$ cat src/rtl/mby_egr_sch_pkg.sv
// mby_egr_sch_pkg: shared types for the egress-scheduler winner sink.
// Revision: 1.0
`default_nettype none

package mby_egr_sch_pkg;

    localparam int EGR_SCH_WIDTH    = 16;
    localparam int EGR_SCH_MAX_COST = 160;
    localparam int EGR_SCH_PAYLOAD  = 16;
    localparam int EGR_SCH_PW       = $clog2(EGR_SCH_WIDTH);
    localparam int EGR_SCH_CW       = $clog2(EGR_SCH_MAX_COST);

    typedef enum logic [1:0] {
        ST_INIT = 2'd0,
        ST_RUN  = 2'd1,
        ST_HOLD = 2'd2
    } egr_sch_win_sink_state_e;

    typedef struct packed {
        logic [EGR_SCH_PW-1:0]      port;
        logic [EGR_SCH_CW-1:0]      cost;
        logic [EGR_SCH_PAYLOAD-1:0] payload;
    } egr_sch_win_entry_t;

endpackage

`default_nettype wire

$ cat src/rtl/mby_egr_sch_win_fifo.sv
// mby_egr_sch_win_fifo: DEPTH-entry flop FIFO holding accepted grants; no pass-through.
// Revision: 1.0
`default_nettype none

module mby_egr_sch_win_fifo #(
    parameter int  DW    = 8,
    parameter int  DEPTH = 4,
    localparam int AW    = $clog2(DEPTH)
) (
    input  logic          clk,
    input  logic          reset,
    input  logic          push_i,
    input  logic [DW-1:0] push_data_i,
    input  logic          pop_i,
    output logic [DW-1:0] rd_data_o,
    output logic [AW:0]   count_o,
    output logic          empty_o
);

    logic [DW-1:0] mem_q [DEPTH];
    logic [AW-1:0] wr_ptr_q;
    logic [AW-1:0] rd_ptr_q;
    logic [AW:0]   count_q;
    logic          full;
    logic          push_ok;
    logic          pop_ok;

    assign full    = (count_q == (AW+1)'(DEPTH));
    assign empty_o = (count_q == '0);
    assign push_ok = push_i && !full;
    assign pop_ok  = pop_i && !empty_o;

    // Pointers wrap naturally because DEPTH is a power of two.
    always_ff @(posedge clk or posedge reset) begin
        if (reset) begin
            for (int i = 0; i < DEPTH; i++) begin
                mem_q[i] <= '0;
            end
            wr_ptr_q <= '0;
            rd_ptr_q <= '0;
            count_q  <= '0;
        end else begin
            if (push_ok) begin
                mem_q[wr_ptr_q] <= push_data_i;
                wr_ptr_q        <= wr_ptr_q + AW'(1);
            end
            if (pop_ok) begin
                rd_ptr_q <= rd_ptr_q + AW'(1);
            end
            case ({push_ok, pop_ok})
                2'b10:   count_q <= count_q + (AW+1)'(1);
                2'b01:   count_q <= count_q - (AW+1)'(1);
                default: count_q <= count_q;
            endcase
        end
    end

    assign rd_data_o = mem_q[rd_ptr_q];
    assign count_o   = count_q;

endmodule

`default_nettype wire

$ cat src/rtl/mby_egr_sch_win_sink.sv
// mby_egr_sch_win_sink: credit- and space-gated consumer of the scheduler winner.
// Optional checker build macro: MBY_EGR_SCH_WIN_SINK_CHK_EN. Revision: 1.0
`default_nettype none

module mby_egr_sch_win_sink
    import mby_egr_sch_pkg::*;
#(
    parameter int  WIDTH      = 16,
    parameter int  MAX_COST   = 160,
    parameter int  PAYLOAD    = 16,
    parameter int  DEPTH      = 4,
    parameter int  CREDIT_MAX = 1023,
    localparam int CW         = $clog2(MAX_COST),
    localparam int PW         = $clog2(WIDTH),
    localparam int CRW        = $clog2(CREDIT_MAX + 1)
) (
    input  logic               clk,
    input  logic               reset,
    input  logic [WIDTH-1:0]   win,
    input  logic [CW-1:0]      win_cost,
    input  logic [PAYLOAD-1:0] win_payload,
    output logic               pop,
    output logic               out_valid,
    input  logic               out_ready,
    output logic [PW-1:0]      out_port,
    output logic [CW-1:0]      out_cost,
    output logic [PAYLOAD-1:0] out_payload,
    input  logic               credit_return,
    input  logic [CRW-1:0]     credit_return_amt,
    output logic [CRW-1:0]     credit_avail,
    input  logic [CRW-1:0]     cfg_credit_init,
    input  logic               cfg_hold,
    output logic               err_onehot,
    output logic               err_credit_ovf
);

    localparam int CNTW = $clog2(DEPTH) + 1;
    localparam int DW   = PW + CW + PAYLOAD;

    egr_sch_win_sink_state_e state_q, state_d;
    logic [CRW-1:0]  credit_q, credit_d;
    logic [CRW:0]    cost_ext;
    logic [CRW:0]    credit_sum;
    logic            credit_sat;
    logic            credit_ok;
    logic [PW-1:0]   port_enc;
    logic [CNTW-1:0] fifo_count;
    logic            fifo_empty;
    logic [DW-1:0]   fifo_rd_data;

    // Scanning from the top down leaves the lowest set index.
    always_comb begin
        port_enc = '0;
        for (int i = WIDTH - 1; i >= 0; i--) begin
            if (win[i]) begin
                port_enc = PW'(i);
            end
        end
    end

    assign cost_ext  = (CRW+1)'(win_cost);
    assign credit_ok = ({1'b0, credit_q} >= cost_ext);

    always_comb begin
        state_d = state_q;
        pop     = 1'b0;
        case (state_q)
            ST_INIT: state_d = ST_RUN;
            ST_RUN: begin
                if (cfg_hold) begin
                    state_d = ST_HOLD;
                end
                pop = (|win) && (fifo_count < CNTW'(DEPTH)) && credit_ok;
            end
            ST_HOLD: begin
                if (!cfg_hold) begin
                    state_d = ST_RUN;
                end
            end
            default: state_d = ST_INIT;
        endcase
    end

    always_ff @(posedge clk or posedge reset) begin
        if (reset) begin
            state_q <= ST_INIT;
        end else begin
            state_q <= state_d;
        end
    end

    // One spare bit keeps the return-plus-balance sum from wrapping before saturation.
    assign credit_sum = {1'b0, credit_q}
                      + (credit_return ? {1'b0, credit_return_amt} : '0)
                      - (pop ? cost_ext : '0);
    assign credit_sat = (credit_sum > (CRW+1)'(CREDIT_MAX));

    always_comb begin
        credit_d = credit_sum[CRW-1:0];
        if (state_q == ST_INIT) begin
            credit_d = cfg_credit_init;
        end else if (credit_sat) begin
            credit_d = CRW'(CREDIT_MAX);
        end
    end

    always_ff @(posedge clk or posedge reset) begin
        if (reset) begin
            credit_q <= '0;
        end else begin
            credit_q <= credit_d;
        end
    end

    assign credit_avail = credit_q;

    mby_egr_sch_win_fifo #(
        .DW    (DW),
        .DEPTH (DEPTH)
    ) u_fifo (
        .clk         (clk),
        .reset       (reset),
        .push_i      (pop),
        .push_data_i ({port_enc, win_cost, win_payload}),
        .pop_i       (out_valid && out_ready),
        .rd_data_o   (fifo_rd_data),
        .count_o     (fifo_count),
        .empty_o     (fifo_empty)
    );

    assign out_valid = !fifo_empty;
    assign {out_port, out_cost, out_payload} = fifo_rd_data;

`ifdef MBY_EGR_SCH_WIN_SINK_CHK_EN
    logic err_onehot_q;
    logic err_ovf_q;
    logic multi_hot;

    assign multi_hot = |(win & (win - WIDTH'(1)));

    always_ff @(posedge clk or posedge reset) begin
        if (reset) begin
            err_onehot_q <= 1'b0;
            err_ovf_q    <= 1'b0;
        end else begin
            if (multi_hot) begin
                err_onehot_q <= 1'b1;
            end
            if ((state_q != ST_INIT) && credit_sat) begin
                err_ovf_q <= 1'b1;
            end
        end
    end

    assign err_onehot     = err_onehot_q;
    assign err_credit_ovf = err_ovf_q;
`else
    assign err_onehot     = 1'b0;
    assign err_credit_ovf = 1'b0;
`endif

endmodule

`default_nettype wire

$ cat config.mk
export PLATFORM = asap7
export DESIGN_NAME = mby_egr_sch_win_sink
export DESIGN_NICKNAME = d
export VERILOG_FILES = /design/src/rtl/mby_egr_sch_pkg.sv /design/src/rtl/mby_egr_sch_win_fifo.sv /design/src/rtl/mby_egr_sch_win_sink.sv
export SDC_FILE = /design/constraint.sdc
export NUM_CORES = 1
export LEC_CHECK = 0
export CORE_ASPECT_RATIO = 2
export CORE_MARGIN = 2.5
export CORE_UTILIZATION = 53
export CORNER = BC
export CTS_BUF_LIST = BUFx4_ASAP7_75t_R BUFx8_ASAP7_75t_R
export DETAILED_ROUTE_END_ITERATION = 8
export DONT_BUFFER_PORTS = 1
export PLACE_DENSITY_LB_ADDON = 0.15
export SYNTH_ARGS = -nofsm -noshare
export SYNTH_HDL_FRONTEND = slang
export SYNTH_HIERARCHICAL = 1
export SYNTH_MINIMUM_KEEP_SIZE = 0
export SYNTH_SLANG_ARGS = --single-unit
$ cat constraint.sdc
# times in ps, capacitances in fF
create_clock -name clk -period 1230 [get_ports clk]
set_input_delay 246 -clock clk [delete_from_list [all_inputs] [get_ports clk]]
set_output_delay 246 -clock clk [all_outputs]
set_load 1 [all_outputs]
==> results of run 1 <==
-- synthesized netlist by cell type --
cell type	number	area (um2)
NAND2x1	153	13.38
OA21x2	148	15.10
DFFASRHQNx1	131	49.66
INVx1	92	4.024
AO21x1	73	6.386
OA211x2	36	4.199
BUFx2	30	2.187
AND2x2	19	1.662
XNOR2x2	19	3.047
OA22x2	15	2.187
BUFx3	11	0.9623
BUFx6f	11	1.604
NOR2x1	10	0.8748
AND3x1	8	0.6998
FAx1	8	1.633
MAJx2	7	0.9185
XOR2x2	7	1.123
AOI21x1	5	0.5832
OR2x2	5	0.4374
OR3x1	5	0.4374
OR4x1	5	0.5103
AO221x1	4	0.5832
OAI21x1	4	0.4666
AOI211x1	3	0.5249
AO211x2	2	0.4666
AO32x1	2	0.2333
BUFx4f	2	0.2333
NAND2x2	2	0.2916
TIEHIx1	2	0.08748
AND3x4	1	0.2041
AO222x2	1	0.1750
BUFx12f	1	0.2624
INVx2	1	0.05832
INVx3	1	0.07290
OR2x4	1	0.1166
OR5x1	1	0.1166
TIELOx1	1	0.04374
-- final cells by class --
cell class | count | area, um2
Sequential cell | 131 | 49.66
Tie cell | 133 | 5.817
Fill cell | 1144 | 87.96
Clock inverter | 7 | 0.4228
Multi-Input combinational cell | 544 | 56.37
Clock buffer | 23 | 3.587
Tap cell | 152 | 4.432
Inverter | 94 | 4.184
Timing Repair Buffer | 3 | 0.3208
-- metrics by stage --
step	utilization (%)	hold WS [ps]	setup WS [ps]
floorplan	-	46.79	586.1
global placement	56.77	47.97	529.6
detailed placement	56.77	47.86	519.8
CTS	58.66	48.56	578.8
global route	58.66	49.82	569.5
finish	58.66	48.40	570.7
-- per-layer routing --
| layer | vias up | GRT usage (%) | wire (um) |
|---|---|---|---|
| M4 | 88 | 3.909 | 284 |
| M2 | 4252 | 12.69 | 745 |
| M7 | - | 0 | 0 |
| M6 | 0 | 0 | 0 |
| M3 | 439 | 17.05 | 1355 |
| M5 | 2 | 2.698 | 114 |
| M1 | 2781 | - | - |
-- power by group --
group          switching, uW  internal (uW)
combinational            313            392
sequential              77.5            292
clock                   57.3           75.9
total                    448            760
-- cells in the final DEF (no fill, tap or decap), types with 6 or more instances in the layout --
master and instances:
AND2x2 19, AND3x1 8, AO21x1 73, BUFx4 6, BUFx8 17, DFFASRHQNx1 131, FAx1 8, INVx1 91
INVx2 7, MAJx2 7, NAND2x1 153, NOR2x1 10, OA211x2 36, OA21x2 148, OA22x2 15, TIEHIx1 131
XNOR2x2 19, XOR2x2 7
-- worst max-delay path by stage --
stage,depth (start not counted),to,slack (ps)
2_1_floorplan,19,credit_avail[0],586
3_3_place_gp,17,credit_avail[1],530
3_5_place_dp,15,credit_avail[0],520
4_1_cts,15,credit_avail[4],579
5_1_grt,15,credit_avail[4],569
6_report,15,credit_avail[0],571
-- flip-flops by register name (all words and copies together), names as in the netlist --
register and cells:
u_fifo/mem_q 112, credit_avail 10, u_fifo/count_o 3, state_q 2
u_fifo/rd_ptr_q 2, u_fifo/wr_ptr_q 2
-- kinds of logic after synthesis --
| group | share of synthesized area (%) |
|---|---|
| AO/OA/AOI/OAI | 26.75 |
| XOR/XNOR | 3.608 |
| adder cells (fa/ha/maj) | 2.208 |
| buffers and inverters | 8.138 |
| flip-flops | 42.97 |
| other | 0.1136 |
| AND/OR/NAND/NOR | 16.21 |
-- critical path, cell delays in order --
cell and delay (ps):
OR4x1 31, NOR2x1 15, AO221x1 26, NOR2x1 51, AND2x2 36, FAx1 92, MAJx2 44, INVx2 6
MAJx2 19, MAJx2 19, MAJx2 20, MAJx2 19, OAI21x1 11, AO222x2 41, OA22x2 24
==> flow_summary_export.csv, run 1 <==
group,metric,value,unit
run_status,status,"completed",
run,number_of_maximum_capacitance_constraint_violations,0,
critical_path,r2r_start,"credit_avail[2]",
cts,cts.hold.buffers_added,0,
cts,clk_latency,58,ps
critical_path,critPathKind,"input pin to flip-flop",
power,power.leakage,0.06120,uW
sta,hold_viol_final,0,
cells_and_area,post-route-cell-area,124.8,um2
worst_hold_path,worstHoldEndpoint,"u_fifo/mem_q[8]",
grt,global_route_usage_sum,7.510,%
critical_path,crit_fanout,18,
critical_path,reg_to_reg_end,"credit_avail[4]",
cts,cts_inserted_buffers,17,
sta,fmax,1517,MHz
synth,number_of_standard_cells_after_synthesis,827,
floorplanning,die_area,399.6,um2
route,routed_via_density,6.957,
place,detailed_place_hpwl,1.732,mm
floorplanning,initial_utilization,54.32,%
route,detail_route.first_pass.iterations,4,
floorplanning,die_width,15.44,um
critical_path,worstSetupStartpointType,"input pin",
sta,fin_crit,659.3,ps
cts,worst_setup_hold_path_clk_slew,11,ps
floorplanning,die_y_extent,25.88,um
synth,synth_seq_cells,131,
cts,cts_tree,"done",
synth,synth_seq_area_share,42.97,%
route,drt_first_iter_violations,217,
sta,max_slew_margin,32.21,%
place,placed_cells,1057,
cells_and_area,final_layout_size_suffix_gt1_share,31.98,%
cells_and_area,final_standard_cell_count_with_taps_included_and_fillers_excluded,1087,
route,totalWireLength,2.499,mm
sta,slew_violations,0,
sta,fin_skew,3.764,ps
floorplanning,io-pin-count,107,
sta,rsz0062_at_grt,"no",
critical_path,cp_data_required_time,1280,ps
cells_and_area,antenna_cells,0,
worst_hold_path,holdCritPathClass,"flip-flop to flip-flop",
critical_path,worst_setup_end_kind,"flip-flop",
cells_and_area,final_nets,997,
synth,syn_area_per_cell,0.1397,um2
synth,synth.distinct_cells,37,
cts,cts.root.buffer_cell,"BUFx4",
place,place_congestion,0.5551,
critical_path,critPathArrivalTime,710,ps
worst_hold_path,cell_depth_of_the_worst_hold_path,2,
cts,postCtsSetupBuffers,0,
synth,yosysWarningCount,33,
cts,cts_max_level,4,
worst_hold_path,min-delay-start,"u_fifo/mem_q[8]",
grt,grt_first_pass_wirelength,3.851,mm
route,drt_drc,0,
sta,setup_tns,0,ps
power,worst_ir_drop_on_vdd,2938,uV
critical_path,setup.reg_to_reg.worst_slack,692,ps
power,cell_area_power_density,9677,nW/um2
sta,worst-slew-pin-transition,216.9,ps
route,wl_per_cell,2.299,um
sta,min_period_over_period,53.60,%
grt,first_global_vias,7261,
critical_path,worst_r2r_path_depth,15,
floorplanning,core_area,212.8,um2
grt,pin_count_of_the_biggest_net_entering_global_routing,113,
sta,setup_viol,0,
synth,synth_area,115.6,um2
route,routed-via-count,7562,
cts,postcts_resize_cnt,0,
floorplanning,core.rowCount,76,
cts,clock_path_buffers,2,
critical_path,worstSetupStartpoint,"win[4]",
place,io_buffers,0,
cells_and_area,layout-area-overhead-vs-synth,7.986,%
place,dpl_cell_area,120.8,um2
power,power_consumption,1208,uW
cts,cts.sinks,131,
route,postRouteAntennaNets,0,
grt,global_route.overflow_total,0,
Note: power is estimated with default switching activity, not from simulation.
==> run 2: changes to the inputs <==
==> constraint.sdc (replaced) <==
# times in ps, capacitances in fF
create_clock -name clk -period 660 [get_ports clk]
set_input_delay 132 -clock clk [delete_from_list [all_inputs] [get_ports clk]]
set_output_delay 132 -clock clk [all_outputs]
set_load 1 [all_outputs]
==> run 2 against run 1 <==
Against the previous run:
- combinational power increased by 87%
- flip-flop and latch count unchanged
- worst hold slack improved by 0.46 ps
- sequential power increased by 86%
- critical path type unchanged
- cell area increased by 0.29%
- routed wire length increased by 1.0%
- critical path depth unchanged
- global-route usage increased by 0.055 points
- total power increased by 88%
- via count increased by 0.69%
- first-iteration DRC count decreased by 31%
==> flow_summary_export.csv, run 2 (synthesis results as in run 1) <==
group,metric,value,unit
cells_and_area,antenna_cells,0,
route,drt_drc,0,
place,io_buffers,0,
floorplanning,die_y_extent,25.88,um
power,switching_power,840.2,uW
critical_path,critical_path.most_common_cell,"MAJx2",
sta,fin_skew,4.997,ps
critical_path,critPathMaxStageDelay,90,ps
sta,hold_viol_final,0,
grt,first_global_vias,7301,
place,place_congestion,0.5716,
critical_path,critPathKind,"input pin to flip-flop",
cells_and_area,final_nets,999,
power,netSwitchingFraction,37.07,%
power,cell_area_power_density,18110,nW/um2
floorplanning,core_area,212.8,um2
cts,cts_max_level,4,
cells_and_area,layout-area-overhead-vs-synth,8.302,%
route,drt_first_iter_violations,150,
grt,routing_layer_with_the_top_usage_in_global_route,"M3",
critical_path,crit_chain,"OR4x1 -> NOR2x1 -> AO221x1 -> NOR2x1 -> AND2x2 -> FAx1 -> MAJx2 -> INVx2 -> MAJx2 -> MAJx2 -> MAJx2 -> MAJx2 -> OAI21x1 -> AO222x2 -> OA22x2",
critical_path,worst_path_dominant_cell_family,"adder cells",
power,comb_power_share,58.2,%
grt,global_route_usage_sum,7.565,%
floorplanning,die_width,15.44,um
cells_and_area,layout.cells.most_common_list,"NAND2x1, OA21x2, DFFASRHQNx1, TIEHIx1, INVx1",
power,worst_ir_drop_on_vdd,5458,uV
cts,postcts_resize_cnt,0,
cells_and_area,final_layout_size_suffix_gt1_share,32.12,%
cells_and_area,max_flop_register,"u_fifo/mem_q",
sta,fin_crit,500.5,ps
cts,cts_inserted_buffers,17,
cells_and_area,fillerInstances,1148,
cells_and_area,post-route-cell-area,125.2,um2
sta,fmax,1998,MHz
cells_and_area,most_common_library_cell_in_the_layout_ignoring_fill_and_taps,"NAND2x1",
power,share_clk_of_total_power,11.4,%
power,power.leakage,0.06153,uW
power,share_seq_of_total_power,30.4,%
grt,global_route.overflow_total,0,
critical_path,timing.critical_path.slowest_stage_cell,"FAx1",
power,internal_power,1426,uW
floorplanning,initial_utilization,54.32,%
run_status,status,"completed",
critical_path,cp_data_required_time,710,ps
place,dpl_cell_area,121.0,um2
sta,setup_tns,0,ps
grt,grt_first_pass_wirelength,3.892,mm
cts,postCtsSetupBuffers,0,
grt,global_routing_usage_on_m2,12.83,%
cts,cts.hold.buffers_added,0,
route,routed_via_density,6.992,
route,totalWireLength,2.524,mm
cts,cts.root.buffer_cell,"BUFx4",
floorplanning,core.rowCount,76,
run,number_of_maximum_capacitance_constraint_violations,0,
floorplanning,io-pin-count,107,
place,dpl_worst_slack,106.2,ps
cts,worst_setup_hold_path_clk_slew,11,ps
sta,rsz0062_at_grt,"no",
place,detailed_place_hpwl,1.766,mm
route,wl_per_cell,2.318,um
route,detail_route.first_pass.iterations,3,
sta,layout_setup_ws,159.5,ps
grt,m3_usage,17.15,%
cells_and_area,largest_reg_flops,112,
worst_hold_path,holdCritPathClass,"flip-flop to flip-flop",
critical_path,critPathArrivalTime,550,ps
route,routed-via-count,7614,
sta,setup_viol,0,
critical_path,worst_setup_end_kind,"flip-flop",
floorplanning,die_area,399.6,um2
critical_path,crit_fanout,10,
cts,cts_tree,"done",
grt,pin_count_of_the_biggest_net_entering_global_routing,77,
cts,clock_path_buffers,2,
sta,min_period_over_period,75.83,%
sta,max_slew_margin,26.20,%
grt,grtUsagem4,4.295,%
cts,cts.sinks,131,
critical_path,timing.critical_path.buf_inv,1,
route,postRouteAntennaNets,0,
cts,clk_latency,59,ps
sta,worst-slew-pin-transition,236.2,ps
critical_path,worstSetupStartpointType,"input pin",
sta,slew_violations,0,
[run 2: changes by cell type in the layout (fill, tap and decap cells not counted)]
cell   delta
BUFx3     +2
INVx2     -1
BUFx8     +2
BUFx4     -1
[run 2: power groups by stage]
stage / logic (uW) / registers [uW] / clock network, uW
detailed placement: 1320 / 695 / 0
finish: 1320 / 688 / 259
global placement: 1300 / 690 / 0
CTS: 1320 / 688 / 262
floorplan: 1280 / 654 / 0
global route: 1370 / 700 / 274
[run 2: metrics by stage]
step	power (uW)	hold WS (ps)	utilization, %	cells
finish	2267	48.85	58.83	1089
global route	2346	49.51	58.83	1089
CTS	2273	48.59	58.83	1089
detailed placement	2012	47.90	56.85	1059
global placement	1988	47.93	56.85	1059
floorplan	1939	46.79	-	957
[run 2: per-layer routing]
layer | routed length [um] | vias to the layer above
M5 | 104 | 0
M2 | 762 | 4326
M3 | 1376 | 427
M6 | 0 | 0
M7 | 0 | -
M1 | - | 2785
M4 | 281 | 76
[run 2: final timing paths]
check / start / to / slack (ps) / depth (start not counted)
setup reg to reg: credit_avail[2] / credit_avail[5] / 170 / 17
setup / recovery: win[3] / credit_avail[5] / 160 / 15
hold reg to reg: u_fifo/mem_q[41] / u_fifo/mem_q[41] / 49 / 2
max in group asynchronous: reset / u_fifo/mem_q[57] / 460 / 2
hold / removal: u_fifo/mem_q[41] / u_fifo/mem_q[41] / 49 / 2
min in group asynchronous: reset / u_fifo/mem_q[50] / 77 / 1
[run 2: layout make-up]
class	instances	area, um2	area share, %
Timing Repair Buffer	5	0.4957	0.3961
Tap cell	152	4.432	3.541
Multi-Input combinational cell	544	56.37	45.04
Sequential cell	131	49.66	39.68
Clock buffer	24	3.835	3.064
Tie cell	133	5.817	4.648
Inverter	94	4.184	3.343
Clock inverter	6	0.3645	0.2912
[run 2: worst register-to-register path, delay by kind of cell, from the launching register on]
| kind | cells | stage delay (ps) |
|---|---|---|
| compound gates | 6 | 150 |
| fa+ha+maj | 7 | 195 |
| simple gates | 2 | 48 |
| flops | 1 | 55 |
| buf+inv | 2 | 25 |
==> run 3: changes to the inputs <==
==> constraint.sdc (replaced) <==
# times in ps, capacitances in fF
create_clock -name clk -period 490 [get_ports clk]
set_input_delay 98 -clock clk [delete_from_list [all_inputs] [get_ports clk]]
set_output_delay 98 -clock clk [all_outputs]
set_load 1 [all_outputs]
==> run 3 against run 2 <==
Against the previous run:
- largest cell class unchanged
- global-route usage increased by 0.068 points
- cell area increased by 0.81%
- worst setup slack got worse by 130 ps
- count of clock-buffer cells in the layout unchanged
- total power increased by 36%
- clock skew increased by 0.22 ps
- cell count increased by 0.46%
- worst hold slack got worse by 9.0 ps
- first-iteration DRC count increased by 22%
==> flow_summary_export.csv, run 3 (synthesis results as in run 1) <==
group,metric,value,unit
run_status,status,"completed",
sta,worst-slew-pin-transition,259.9,ps
grt,pin_count_of_the_biggest_net_entering_global_routing,113,
cts,cts.hold.buffers_added,0,
grt,grt_first_pass_wirelength,3.938,mm
sta,fmax,2160,MHz
power,share_clk_of_total_power,11.4,%
route,detail_route.first_pass.iterations,4,
sta,rsz0062_at_grt,"no",
floorplanning,initial_utilization,54.32,%
cts,cts.sinks,131,
sta,hold_viol_final,0,
cts,worst_setup_hold_path_clk_slew,12,ps
cts,cts_max_level,4,
cts,cts.root.buffer_cell,"BUFx4",
cells_and_area,seq_area,49.66,um2
cts,clk_latency,59,ps
critical_path,worst_setup_end_kind,"flip-flop",
route,postRouteAntennaNets,0,
route,m4WireLength,266,um
cells_and_area,most_common_library_cell_in_the_layout_ignoring_fill_and_taps,"NAND2x1",
floorplanning,die_y_extent,25.88,um
grt,global_route.overflow_total,0,
cells_and_area,fillerInstances,1124,
cts,cts_inserted_buffers,17,
route,routed-wl-m3,1.388,mm
power,internal_power,1937,uW
place,place_congestion,0.5788,
sta,layout_setup_ws,27.13,ps
cells_and_area,layout-area-overhead-vs-synth,9.185,%
power,worst_ir_drop_on_vdd,6894,uV
cts,postCtsSetupBuffers,0,
sta,setup_tns,0,ps
power,netSwitchingFraction,37.02,%
floorplanning,die_area,399.6,um2
power,power.leakage,0.06286,uW
floorplanning,io-pin-count,107,
route,routed-via-count,7711,
cells_and_area,final_layout_size_suffix_gt1_share,32.48,%
power,switching_power,1139,uW
place,io_buffers,0,
cells_and_area,final_nets,1004,
floorplanning,die_width,15.44,um
sta,slew_violations,0,
sta,min_period_over_period,94.46,%
cells_and_area,multiInputGateArea,56.42,um2
floorplanning,core.rowCount,76,
sta,setup_viol,0,
route,drt_drc,0,
power,cell_area_power_density,24380,nW/um2
critical_path,critPathArrivalTime,505,ps
critical_path,cp_data_required_time,532,ps
route,drt_first_iter_violations,183,
cells_and_area,max_flop_register,"u_fifo/mem_q",
grt,first_global_vias,7418,
place,dpl_worst_slack,4.052,ps
sta,max_slew_margin,18.78,%
place,detailed_place_hpwl,1.799,mm
grt,global_route_usage_sum,7.633,%
cts,clock_path_buffers,2,
critical_path,crit_fanout,17,
sta,fin_skew,5.217,ps
cells_and_area,largest_reg_flops,112,
route,routed_via_density,7.048,
sta,fin_crit,462.9,ps
route,wl_per_cell,2.347,um
route,totalWireLength,2.568,mm
cells_and_area,layout.cells.most_common_list,"NAND2x1, OA21x2, DFFASRHQNx1, TIEHIx1, INVx1",
floorplanning,core_area,212.8,um2
critical_path,critPathKind,"flip-flop to flip-flop",
worst_hold_path,holdCritPathClass,"input pin to flip-flop",
power,comb_power_share,59.0,%
power,share_seq_of_total_power,29.6,%
cells_and_area,antenna_cells,0,
route,wirelength_m2,796,um
critical_path,worstSetupStartpointType,"flip-flop",
cts,cts_tree,"done",
cts,postcts_resize_cnt,0,
run,number_of_maximum_capacitance_constraint_violations,0,
-- run 3: cell count changes in the layout (fill, tap and decap cells not counted) --
cell     before  now
BUFx6f        1    5
AND2x2       19   18
AND2x4        0    1
BUFx16f       0    1
BUFx4         5    4
BUFx8        19   20
INVx2         6    7
INVx3         3    2
-- run 3: area by class of cell --
| type | instances | share of cell area [%] |
|---|---|---|
| Tie cell | 133 | 4.611 |
| Tap cell | 152 | 3.513 |
| Clock buffer | 24 | 3.097 |
| Clock inverter | 6 | 0.2773 |
| Sequential cell | 131 | 39.36 |
| Inverter | 94 | 3.316 |
| Multi-Input combinational cell | 544 | 44.72 |
| Timing Repair Buffer | 10 | 1.109 |
-- run 3: power by group through the flow --
stage	sequential, uW	clock [uW]	combinational [uW]
global route	923	368	1880
CTS	911	356	1810
finish	911	352	1810
floorplan	881	0	1730
global placement	914	0	1780
detailed placement	920	0	1800
-- run 3: critical path: stages, from the launching register on --
cell and delay, ps:
DFFASRHQNx1 55, OA211x2 37, AO221x1 25, OA211x2 24, NOR2x1 14, BUFx6f 21, AND3x4 25, NOR2x1 11
OR2x2 19, FAx1 24, MAJx2 24, INVx2 5, MAJx2 21, MAJx2 21, MAJx2 23, MAJx2 22
OAI21x1 13, AO222x2 32, OA22x2 21
-- run 3: final timing paths --
check | to | slack, ps | start | cells past startpoint
setup / recovery | credit_avail[7] | 27 | credit_avail[2] | 18
hold / removal | state_q[1] | 40 | cfg_hold | 1
hold reg to reg | u_fifo/mem_q[23] | 49 | u_fifo/mem_q[23] | 2
min in group asynchronous | u_fifo/mem_q[50] | 41 | reset | 1
setup reg to reg | credit_avail[7] | 27 | credit_avail[2] | 18
max in group asynchronous | u_fifo/mem_q[30] | 369 | reset | 2
-- run 3: layer usage --
layer | vias to the layer above | global-route usage [%]
M1 | 2795 | -
M2 | 4378 | 13.75
M3 | 445 | 16.89
M4 | 91 | 3.755
M5 | 2 | 2.600
M6 | 0 | 0
M7 | - | 0
-- run 3: per-stage QoR --
stage	cell area [um2]	util [%]	cells	hold WS [ps]	power, uW
finish	126.2	59.31	1094	39.89	3076
floorplan	121.3	-	957	46.79	2612
CTS	125.9	59.16	1093	37.67	3074
global placement	121.6	57.15	1063	48.00	2690
detailed placement	121.6	57.15	1063	47.95	2720
global route	126.2	59.31	1094	35.29	3174
